$ cat src/rtl/dco_meas_pkg.sv
// rtl/dco_meas_pkg.sv - shared types and default widths for the DCO frequency meter
//
// Purpose:
//   Holds the measurement FSM state type and the default parameter values
//   used by dco_freq_meter and osc_edge_sync.
//
// Contents:
//   GATE_W_DEF       default gate-window counter width
//   CNT_W_DEF        default edge counter / result width
//   SYNC_STAGES_DEF  default synchronizer depth on the oscillator input
//   meas_state_e     IDLE / COUNT / HOLD

package dco_meas_pkg;

  localparam int GATE_W_DEF      = 16;
  localparam int CNT_W_DEF       = 16;
  localparam int SYNC_STAGES_DEF = 2;

  typedef enum logic [1:0] {
    IDLE  = 2'd0,
    COUNT = 2'd1,
    HOLD  = 2'd2
  } meas_state_e;

endpackage

$ cat src/rtl/osc_edge_sync.sv
// rtl/osc_edge_sync.sv - synchronizer chain plus registered rising-edge detector
//
// Purpose:
//   Brings an asynchronous DCO-derived signal into the clk domain and emits a
//   one-cycle pulse for each rising edge seen after synchronization.
//   Latency from an async_in rise to edge_pulse is SYNC_STAGES+1 clk cycles.
//   Only input frequencies below f_clk/2 produce one pulse per edge.
//
// Ports:
//   clk         in   system clock
//   rst_n       in   asynchronous active-low reset
//   async_in    in   asynchronous input
//   edge_pulse  out  one-cycle pulse per synchronized rising edge
//
// SYNC_STAGES must be at least 2.

module osc_edge_sync
  import dco_meas_pkg::*;
#(
  parameter int SYNC_STAGES = SYNC_STAGES_DEF
) (
  input  logic clk,
  input  logic rst_n,
  input  logic async_in,
  output logic edge_pulse
);

  logic [SYNC_STAGES-1:0] sync_q;
  logic                   prev_q;
  logic                   sync_out;

  assign sync_out = sync_q[SYNC_STAGES-1];

  always_ff @(posedge clk or negedge rst_n) begin
    if (!rst_n) begin
      sync_q     <= '0;
      prev_q     <= 1'b0;
      edge_pulse <= 1'b0;
    end else begin
      sync_q     <= {sync_q[SYNC_STAGES-2:0], async_in};
      prev_q     <= sync_out;
      // Registered so the pulse is glitch-free and the downstream counter
      // sees a clean flop output.
      edge_pulse <= sync_out & ~prev_q;
    end
  end

endmodule

$ cat src/rtl/dco_freq_meter.sv
// rtl/dco_freq_meter.sv - DCO frequency meter: counts osc_in edges over a clk gate window
//
// Purpose:
//   On an accepted start, counts synchronized rising edges of osc_in for
//   gate_cycles clk cycles, then presents the count on a valid/ready port.
//   The edge counter saturates at all-ones and flags overflow.
//
// Ports:
//   clk          in   system clock
//   rst_n        in   asynchronous active-low reset
//   ena          in   block enable; low returns to IDLE and discards work
//   start        in   single-cycle measurement request (IDLE only)
//   gate_cycles  in   window length in clk cycles, sampled on accepted start
//   osc_in       in   asynchronous DCO output
//   cnt_out      out  measured edge count, updated on entry to HOLD
//   cnt_valid    out  result available
//   cnt_ready    in   consumer accepts result
//   overflow     out  edge counter saturated during the window (sticky)
//   busy         out  state is not IDLE

module dco_freq_meter
  import dco_meas_pkg::*;
#(
  parameter int GATE_W      = GATE_W_DEF,
  parameter int CNT_W       = CNT_W_DEF,
  parameter int SYNC_STAGES = SYNC_STAGES_DEF
) (
  input  logic              clk,
  input  logic              rst_n,
  input  logic              ena,
  input  logic              start,
  input  logic [GATE_W-1:0] gate_cycles,
  input  logic              osc_in,
  output logic [CNT_W-1:0]  cnt_out,
  output logic              cnt_valid,
  input  logic              cnt_ready,
  output logic              overflow,
  output logic              busy
);

  meas_state_e       state_q;
  meas_state_e       state_d;
  logic [GATE_W-1:0] gate_q;
  logic [CNT_W-1:0]  edge_cnt_q;
  logic [CNT_W-1:0]  edge_cnt_d;
  logic              edge_pulse;
  logic              cnt_sat;
  logic              last_gate;
  logic              start_ok;

  osc_edge_sync #(
    .SYNC_STAGES (SYNC_STAGES)
  ) u_edge_sync (
    .clk        (clk),
    .rst_n      (rst_n),
    .async_in   (osc_in),
    .edge_pulse (edge_pulse)
  );

  assign cnt_sat   = &edge_cnt_q;
  assign last_gate = (gate_q == GATE_W'(1));
  assign start_ok  = start && (gate_cycles != '0);

  // Next edge count including this cycle's edge; used both for the running
  // counter and for the final capture into cnt_out.
  always_comb begin
    edge_cnt_d = edge_cnt_q;
    if (edge_pulse && !cnt_sat) begin
      edge_cnt_d = edge_cnt_q + CNT_W'(1);
    end
  end

  always_comb begin
    state_d = state_q;
    if (!ena) begin
      state_d = IDLE;
    end else begin
      case (state_q)
        IDLE:    if (start_ok) state_d = COUNT;
        COUNT:   if (last_gate) state_d = HOLD;
        // cnt_valid is high throughout HOLD, so ready alone completes it.
        HOLD:    if (cnt_ready) state_d = IDLE;
        default: state_d = IDLE;
      endcase
    end
  end

  always_ff @(posedge clk or negedge rst_n) begin
    if (!rst_n) begin
      state_q    <= IDLE;
      busy       <= 1'b0;
      cnt_valid  <= 1'b0;
      cnt_out    <= '0;
      overflow   <= 1'b0;
      gate_q     <= '0;
      edge_cnt_q <= '0;
    end else begin
      state_q   <= state_d;
      busy      <= (state_d != IDLE);
      cnt_valid <= (state_d == HOLD);

      case (state_q)
        IDLE: begin
          if (state_d == COUNT) begin
            gate_q     <= gate_cycles;
            edge_cnt_q <= '0;
            overflow   <= 1'b0;
          end
        end
        COUNT: begin
          if (ena) begin
            gate_q     <= gate_q - GATE_W'(1);
            edge_cnt_q <= edge_cnt_d;
            if (edge_pulse && cnt_sat) begin
              overflow <= 1'b1;
            end
            if (last_gate) begin
              cnt_out <= edge_cnt_d;
            end
          end
        end
        default: ;
      endcase
    end
  end

endmodule

$ cat config.mk
export PLATFORM = ihp-sg13g2
export DESIGN_NAME = dco_freq_meter
export DESIGN_NICKNAME = d
export VERILOG_FILES = /design/src/rtl/dco_meas_pkg.sv /design/src/rtl/osc_edge_sync.sv /design/src/rtl/dco_freq_meter.sv
export SDC_FILE = /design/constraint.sdc
export NUM_CORES = 1
export LEC_CHECK = 0
export BUFFER_PORTS_ARGS = -buffer_cell sg13g2_buf_2
export CAP_MARGIN = 20
export CORE_UTILIZATION = 50
export CTS_CLUSTER_SIZE = 5
export DETAILED_ROUTE_END_ITERATION = 6
export GPL_ROUTABILITY_DRIVEN = 1
export GPL_TIMING_DRIVEN = 0
export PLACE_DENSITY_LB_ADDON = 0.25
export SLEW_MARGIN = 40
export SYNTH_ARGS = -nofsm -noshare
export SYNTH_HDL_FRONTEND = slang
export SYNTH_SLANG_ARGS = --single-unit
$ cat constraint.sdc
create_clock -name clk -period 3.4 [get_ports clk]
set_input_delay 0.17 -clock clk [delete_from_list [all_inputs] [get_ports clk]]
set_output_delay 0.17 -clock clk [all_outputs]
set_load 0.005 [all_outputs]
==> metrics.cfg, run 1 <==
[synthesis]
netlist.top_cell.by_area=dfrbpq_1
post_synth_instance_area_mm2=0.005469
syn-mean-instance-area_um2=16.32
yosysWarnings=1
synth_cell_types=32
netlist.area_leader.share_pct=50.17
yosys-top-cells-count=dfrbpq_1 (56), o21ai_1 (37), a21oi_1 (35)
ys_seq_elements=56
synthMostInstantiatedCell=dfrbpq_1
synth_fp_nets=357
synth.top_cells.by_area=dfrbpq_1 (50%), o21ai_1 (6.1%), a21oi_1 (5.8%)
synth_simple_gate_area_share_pct=22.53
seq_area_frac_synth_pct=50.17
top_ff_cell_synth=dfrbpq_1
combinational_family_with_the_most_area_after_synthesis=simple AND/OR/NAND/NOR gates
yosys-mux-area-fraction_pct=3.318
share_of_the_synthesized_area_in_compound_gates_ao_oa_aoi_oai_pct=17.31
syn-instance-count=335
synth_xor_area_share_pct=1.327

[timing]
timing.final.setup_violations=0
slew_viol_final=0
finalHoldWorstSlack_ns=0.1268
grt_setup_unrepaired=no
clock-skew-final_ns=0.008049
relSlewSlack_pct=85.32
drv_fanout=0
tns_ns=0
worst-slew-pin-transition_ns=0.3681
min_period_ns=1.693
fmax_mhz=590.7
timing_hold_violations_final=0
fin_crit_sh_pct=49.79

[routing]
drt_pass1_iterations=4
detail_route.wl_per_cell_um=26.04
ant_nets=0
detailroute.wirelength.metal3_mm=4.855
detail_route.drc_violations=0
route.vias.total=2711
drtIter0Drc=205
wl_metal2_mm=5.338
viasPerCell=6.661
wl_metal4_um=405
finalWirelength_mm=10.60

[placement]
dp.final_hpwl_mm=8.093
placedInstanceArea_mm2=0.005991
buffer_ports.inserted=40
routabilityCongestion=0.5097

[clock_network]
tritoncts_num_sinks=56
cts.reportedPaths.clkPinSlew_ns=0.05
cts_tree=built
tritoncts.num_buffers=9
ctsHoldBuffers=0
number_of_buffers_between_clock_root_and_the_deepest_sink=2
post-cts-setup-buffer-count=0
cts_htree_levels=3
root_buffer=buf_4
cts-resized-gates=0
clkLatencyLatePin_ns=0.24

[die]
n_tap_cell=0
placement_rows=27
initial_util_pct=51.44
pin_count=41
dieArea_mm2=0.01948
die-height_um=139.6
die_x_um=139.6
fp.coreArea_mm2=0.01063

[worst_setup_path]
cp_max_fo=8
worstPathRequired_ns=3.52
critPathArrivalTime_ns=1.82
critPathCaptureType=flop
r2r.worst_path.cells=8
worst-setup-path-type=flop to flop
critical_path.startpoint_type=flop

[layout]
n_fill_cell=596
num-nets-final=431
final_design_area_no_fill_mm2=0.006138
antenna_cells=0
syn2layout_area_growth_pct=12.24
post-route-util_pct=57.74
share_of_cells_above_drive_strength_1_pct=16.22

[power]
power_density_mw_per_mm2=226.8
report.power.total_w=0.001392
worst_ir_drop_vdd_mv=1.741
static-leakage-power_nw=305.7

[min_path]
hold-path-cell-count=3
worst_hold_path_type=primary input to flop

[grt]
grt_first_pass_wirelength_mm=17.15
grt_antenna_before_repair=0
congestion_overflow_gr=0
first_global_vias=2717
grt_use_total_pct=7.632
grt_start_max_net_pins=9

[job]
max_cap_violations=0

[status]
run_status=finished, final reports clean

-- routing by layer --
| metal | up-vias | part of all wire (%) | global-route usage (%) |
|---|---|---|---|
| Metal2 | 1244 | 50 | 19.33 |
| Metal5 | - | 0 | 0 |
| Metal1 | 1389 | - | - |
| Metal4 | 0 | 3.8 | 0 |
| Metal3 | 78 | 46 | 12.08 |
-- final cells by class --
type / instances / area [um2] / area share [%]
timing repair buffer: 63 / 538.9 / 8.779
inverter: 21 / 114.3 / 1.862
sequential: 56 / 2743 / 44.69
buffer: 18 / 177.8 / 2.897
multi-input combinational: 240 / 2433 / 39.64
clock buffer: 9 / 130.6 / 2.128
-- registers in the layout, summed over array words and instances (netlist names) --
name / flops
gate_q: 16
cnt_valid: 1
edge_cnt_q: 16
state_q: 1
u_edge_sync.prev_q: 1
busy: 1
cnt_out: 16
u_edge_sync.sync_q: 2
overflow: 1
u_edge_sync.edge_pulse: 1
-- cell families (layout without fill, tap and decap cells) --
logic type	after synthesis	after routing
and+or+nand+nor	129	129
AOI/OAI and AO/OA	96	96
DFF	56	56
buffers and inverters	39	111
muxes	10	10
xor gates and xnor gates	5	5
-- cells in the final DEF, fill, tap and decap left out, types with 5 or more instances in the layout --
cell	synthesis	final
a21o_1	14	14
a21oi_1	35	35
a22oi_1	8	8
and2_1	8	8
buf_1	7	29
buf_2	6	46
buf_4	5	14
dfrbpq_1	56	56
inv_1	21	21
mux2_1	10	10
nand2_1	22	22
nand2b_1	6	6
nand3_1	11	11
nand4_1	8	8
nor2_1	17	17
nor2b_1	6	6
nor3_1	16	16
nor4_1	12	12
o21ai_1	37	37
or4_1	5	5
xnor2_1	5	5
-- per-stage QoR --
step           setup slack (ns)  instances
2_1_floorplan             2.167        335
3_3_place_gp              1.855        375
3_5_place_dp              1.683        397
4_1_cts                   1.699        406
5_1_grt                   1.547        407
6_report                  1.707        407
-- critical path, cell delays in order (launching register included) --
cell and delay, ns:
dfrbpq_1 0.22, nor2b_1 0.26, nand2_1 0.15, buf_2 0.13, buf_1 0.17, buf_1 0.14, buf_1 0.20, nor4_1 0.20
a21o_1 0.11
-- worst paths after layout --
check	startpoint	end	slack (ns)
max	state_q[0]	edge_cnt_q[9]	1.71
min	gate_cycles[13]	gate_q[13]	0.13
max reg2reg	state_q[0]	edge_cnt_q[9]	1.71
min reg2reg	u_edge_sync.sync_q[0]	u_edge_sync.sync_q[1]	0.20
max in group asynchronous	rst_n	cnt_out[4]	2.64
min in group asynchronous	rst_n	edge_cnt_q[7]	0.48
-- power breakdown --
part,switching [W],internal [W]
Sequential,0.0000389,0.000961
Clock,0.000139,0.0000978
Combinational,0.0000909,0.0000638
Note: power is estimated with default switching activity, not from simulation.
==> run 2, diff against run 1 <==
--- a/config.mk
+++ b/config.mk
@@ -5,6 +5,7 @@
 export SDC_FILE = /design/constraint.sdc
 export NUM_CORES = 1
 export LEC_CHECK = 0
+export ABC_AREA = 1
 export BUFFER_PORTS_ARGS = -buffer_cell sg13g2_buf_2
 export CAP_MARGIN = 20
 export CORE_UTILIZATION = 50
==> constraint.sdc (replaced) <==
create_clock -name clk -period 1.5 [get_ports clk]
set_input_delay 0.075 -clock clk [delete_from_list [all_inputs] [get_ports clk]]
set_output_delay 0.075 -clock clk [all_outputs]
set_load 0.005 [all_outputs]
==> metrics.cfg, run 2 <==
[status]
run_status=finished, final reports clean

[layout]
post-route-util_pct=59.86
syn2layout_area_growth_pct=16.43
layout_commonest_cell=nand2_1
top_regs=cnt_out: 16 flops, edge_cnt_q: 16 flops, gate_q: 16 flops
num-nets-final=433
share_of_cells_above_drive_strength_1_pct=18.83
layout_common_cells=nand2_1 (93), dfrbpq_1 (54), buf_2 (42), buf_1 (32), nor2_1 (29)
antenna_cells=0
layout.cells.non_filler=409

[routing]
drtIter0Drc=139
detail_route.drc_violations=0
route.vias.total=2372
viasPerCell=5.800
drt_pass1_iterations=4
ant_nets=0
finalWirelength_mm=9.617
detail_route.wl_per_cell_um=23.51

[synthesis]
synth_fp_nets=345
syn-mean-instance-area_um2=15.69
ys_seq_elements=56
synthMostInstantiatedCell=nand2_1
combinational_family_with_the_most_area_after_synthesis=simple AND/OR/NAND/NOR gates
synth_cell_types=29
synth_xor_area_share_pct=3.150
synth.top_cells.by_area=dfrbpq_1 (54%), nand2_1 (13%), o21ai_1 (4.8%)
netlist.top_cell.by_area=dfrbpq_1
yosys-top-cells-count=nand2_1 (93), dfrbpq_1 (56), nor2_1 (30)
share_of_the_synthesized_area_in_compound_gates_ao_oa_aoi_oai_pct=8.765
netlist.area_leader.share_pct=54.12
post_synth_instance_area_mm2=0.005069
yosys-mux-area-fraction_pct=1.790
seq_area_frac_synth_pct=54.12
synth_simple_gate_area_share_pct=27.24
yosysWarnings=1
syn-instance-count=323
top_ff_cell_synth=dfrbpq_1

[placement]
buffer_ports.inserted=40
placed_cells=381
routabilityCongestion=0.4934
dp.final_hpwl_mm=7.353

[die]
die_x_um=135.7
initial_util_pct=51.42
pin_count=41
n_tap_cell=0
die-height_um=135.7
fp.coreArea_mm2=0.009859
dieArea_mm2=0.01841
placement_rows=26

[timing]
min_period_ns=1.410
slew_viol_final=0
relSlewSlack_pct=90.20
tns_ns=0
timing_hold_violations_final=0
fin_crit_sh_pct=93.99
timing.final.setup_violations=0
fmax_mhz=709.3
worst-slew-pin-transition_ns=0.2457
clock-skew-final_ns=0.005489
drv_fanout=0

[grt]
grt_first_pass_wirelength_mm=15.29
grt_antenna_before_repair=0
congestion_overflow_gr=0
grt_use_total_pct=7.563
grt_start_max_net_pins=9
first_global_vias=2481

[worst_setup_path]
cp_max_fo=8
worstPathRequired_ns=1.62
critPathArrivalTime_ns=1.53
worst-setup-path-type=flop to flop
critical_path.startpoint_type=flop
critPathCaptureType=flop

[power]
power_density_mw_per_mm2=536.1
worst_ir_drop_vdd_mv=6.050
static-leakage-power_nw=273.4
report.power.total_w=0.003164

[clock_network]
tritoncts_num_sinks=56
cts_htree_levels=3
tritoncts.num_buffers=9
cts_tree=built
root_buffer=buf_4
number_of_buffers_between_clock_root_and_the_deepest_sink=2
clkLatencyLatePin_ns=0.24
cts.reportedPaths.clkPinSlew_ns=0.05

[min_path]
worst_hold_path_type=primary input to flop

[job]
max_cap_violations=0

run 2: cell families (layout without fill, tap and decap cells):
kind of cell	after synthesis	after routing
AO/OA/AOI/OAI	47	47
buffers and inverters	33	119
multiplexers	5	5
XOR/XNOR	11	11
AND/OR/NAND/NOR	171	171
flip-flops	56	56
run 2: final cells by class:
class / instances / area, um2
Fill cell: 545 / 3957
Sequential cell: 56 / 2747
Multi-Input combinational cell: 234 / 2079
Timing Repair Buffer: 77 / 694.9
Inverter: 26 / 157.9
Clock buffer: 9 / 130.6
Buffer: 7 / 92.53
run 2: through the flow:
| stage | setup slack (ns) | hold slack [ns] | area (um2) |
|---|---|---|---|
| global placement | 0.008879 | 0.1662 | 5432 |
| floorplan | 0.2975 | 0.1072 | 5069 |
| detailed placement | -0.5283 | 0.1663 | 5563 |
| CTS | 0.02308 | 0.02815 | 5773 |
| global route | -0.01344 | 0.02625 | 5902 |
| finish | 0.09009 | 0.03475 | 5902 |
run 2: per-layer routing:
layer   wire length [um]  track usage, %  part of all wire, %  vias to the layer above
Metal1                 -               -                    -                     1269
Metal2              4893           18.77                   51                     1054
Metal3              4374           12.20                   45                       49
Metal4               349         0.02557                  3.6                        0
Metal5                 0               0                    0                        -
run 2: what timing repair did:
item,in CTS,in global routing
hold buffers,1,0
cloned,0,0
hold endpoints to repair,1,0
gates resized for setup,11,6
setup endpoints to repair,45,26
setup buffers,3,15
pin swaps,3,5
run 2: worst paths after layout:
kind / depth (start not counted) / slack [ns] / to / start
worst min register to register: 0 / 0.20 / u_edge_sync.sync_q[1] / u_edge_sync.sync_q[0]
max in group asynchronous: 4 / 0.76 / cnt_out[14] / rst_n
worst min-delay path: 3 / 0.03 / gate_q[9] / gate_cycles[9]
worst max register to register: 12 / 0.09 / cnt_out[12] / state_q[0]
worst max-delay path: 12 / 0.09 / cnt_out[12] / state_q[0]
min in group asynchronous: 2 / 0.14 / edge_cnt_q[5] / rst_n
run 2: worst max-delay path: stages, from the launching register on:
cell and delay, ns:
dfrbpq_2 0.20, inv_2 0.03, nor2_2 0.08, inv_4 0.06, nor2_2 0.08, buf_8 0.10
inv_2 0.03, buf_4 0.08, buf_4 0.11, nor2_2 0.13, buf_8 0.11, buf_4 0.11
mux2_1 0.16
run 2: power by group:
group | internal (W) | switching (W) | total, W
Sequential | 0.00220 | 0.0000841 | 0.00228
Clock | 0.000222 | 0.000305 | 0.000526
Combinational | 0.000147 | 0.000210 | 0.000357
==> run 3, diff against run 2 <==
--- a/config.mk
+++ b/config.mk
@@ -6,7 +6,7 @@
 export NUM_CORES = 1
 export LEC_CHECK = 0
 export ABC_AREA = 1
-export BUFFER_PORTS_ARGS = -buffer_cell sg13g2_buf_2
+export BUFFER_PORTS_ARGS = -buffer_cell sg13g2_buf_4
 export CAP_MARGIN = 20
 export CORE_UTILIZATION = 50
 export CTS_CLUSTER_SIZE = 5
==> metrics.cfg, run 3 (synthesized netlist as in run 2, its figures left out) <==
[status]
run_status=finished, final reports clean

[layout]
num-nets-final=440
top_regs=cnt_out: 16 flops, edge_cnt_q: 16 flops, gate_q: 16 flops
post-route-util_pct=62.72
final_design_area_no_fill_mm2=0.006183
layout.cells.non_filler=416
syn2layout_area_growth_pct=21.98
share_of_cells_above_drive_strength_1_pct=18.51
layout_common_cells=nand2_1 (92), dfrbpq_1 (54), buf_4 (53), buf_1 (38), nor2_1 (30)
n_fill_cell=513
antenna_cells=0
layout_commonest_cell=nand2_1

[worst_setup_path]
crit_path_start=gate_q[6]
timing.rr.end=cnt_out[0]
critPathArrivalTime_ns=1.52
critPathCaptureType=flop
worstPathRequired_ns=1.62
reg2reg_setup_slack_ns=0.09
cp-endpoint=cnt_out[0]
critical_path.startpoint_type=flop
cp_max_fo=5
worst-setup-path-type=flop to flop
reg2reg_from=gate_q[6]
r2r.worst_path.cells=8

[routing]
wl_metal4_um=307
finalWirelength_mm=9.787
detail_route.wl_per_cell_um=23.53
route.vias.total=2419
detailroute.wirelength.metal3_mm=4.320
drtIter0Drc=206
ant_nets=0
detail_route.drc_violations=0
viasPerCell=5.815
wl_metal2_mm=5.158
drt_pass1_iterations=4

[power]
power_density_mw_per_mm2=514.8
worst_ir_drop_vdd_mv=2.920
static-leakage-power_nw=265.7

[timing]
timing.final.ws_setup_ns=0.09470
relSlewSlack_pct=89.06
timing.final.setup_violations=0
clock-skew-final_ns=0.004981
timing_hold_violations_final=0
slew_viol_final=0
drv_fanout=0
min_period_ns=1.405
fin_crit_sh_pct=93.69
fmax_mhz=711.6
worst-slew-pin-transition_ns=0.2742

[clock_network]
number_of_buffers_between_clock_root_and_the_deepest_sink=2
cts_htree_levels=3
cts.reportedPaths.clkPinSlew_ns=0.05
clkLatencyLatePin_ns=0.24
tritoncts.num_buffers=9
cts_tree=built
root_buffer=buf_4
tritoncts_num_sinks=56

[placement]
buffer_ports.inserted=40
routabilityCongestion=0.4930
pre_cts_ws_ns=-0.5318
dp.final_hpwl_mm=7.452
placed_cells=381
placedInstanceArea_mm2=0.005781

[grt]
grt_start_max_net_pins=9
congestion_overflow_gr=0
first_global_vias=2440
grt_use_total_pct=7.652
grt_first_pass_wirelength_mm=15.47
grt_antenna_before_repair=0

[die]
die-height_um=135.7
dieArea_mm2=0.01841
initial_util_pct=51.42
pin_count=41
n_tap_cell=0
placement_rows=26
fp.coreArea_mm2=0.009859
die_x_um=135.7

[min_path]
worst_hold_path_type=primary input to flop

[job]
max_cap_violations=0

-- run 3: cell type report --
| class | instances | area, um2 | area share [%] |
|---|---|---|---|
| sequential | 56 | 2747 | 44.42 |
| inverter | 26 | 157.9 | 2.553 |
| buffer | 7 | 92.53 | 1.496 |
| multi-input combinational | 234 | 2079 | 33.63 |
| clock buffer | 9 | 130.6 | 2.113 |
| timing repair buffer | 84 | 976.1 | 15.79 |
-- run 3: worst min-delay path by stage --
stage / startpoint / slack, ns / end / cells after the start
6_report: gate_cycles[6] / 0.04 / gate_q[6] / 3
5_1_grt: gate_cycles[9] / 0.01 / gate_q[9] / 3
4_1_cts: gate_cycles[11] / 0.02 / gate_q[11] / 3
3_5_place_dp: osc_in / 0.17 / u_edge_sync.sync_q[0] / 1
3_3_place_gp: osc_in / 0.17 / u_edge_sync.sync_q[0] / 1
2_1_floorplan: osc_in / 0.11 / u_edge_sync.sync_q[0] / 0
-- run 3: stage by stage --
stage	hold WS, ns	TNS (ns)	power, W
final	0.03715	0	0.003183
after detailed placement	0.1668	-13.04	0.002655
after CTS	0.02259	0	0.003180
after floorplan	0.1072	0	0.002497
after global routing	0.01412	-0.01019	0.003311
after global placement	0.1670	0	0.002621
-- run 3: critical path, stage by stage (launching register included) --
cell and delay [ns]:
dfrbpq_1 0.22, nor3_1 0.19, and2_1 0.16, nand4_1 0.16
nor2_2 0.17, buf_1 0.10, buf_1 0.06, buf_1 0.07
mux2_1 0.16
-- run 3: per-layer routing --
| layer | vias to the layer above | part of all wire, % | global-route usage [%] |
|---|---|---|---|
| Metal4 | 0 | 3.1 | 0 |
| Metal1 | 1284 | - | - |
| Metal2 | 1090 | 53 | 19.69 |
| Metal3 | 45 | 44 | 11.82 |
| Metal5 | - | 0 | 0 |
-- run 3: what timing repair did --
action                                 4_1_cts  5_1_grt
pin swaps                                    3        8
gates cloned                                 0        0
endpoints found under the hold margin        1        1
setup endpoints to repair                   43       31
gates resized for setup                      9        8
setup buffers                                5       19
hold buffers                                 1        1
-- run 3: report_power, final --
group	switching (W)	internal, W
logic	0.000211	0.000171
clock network	0.000299	0.000221
registers	0.0000833	0.00220
total	0.000593	0.00259
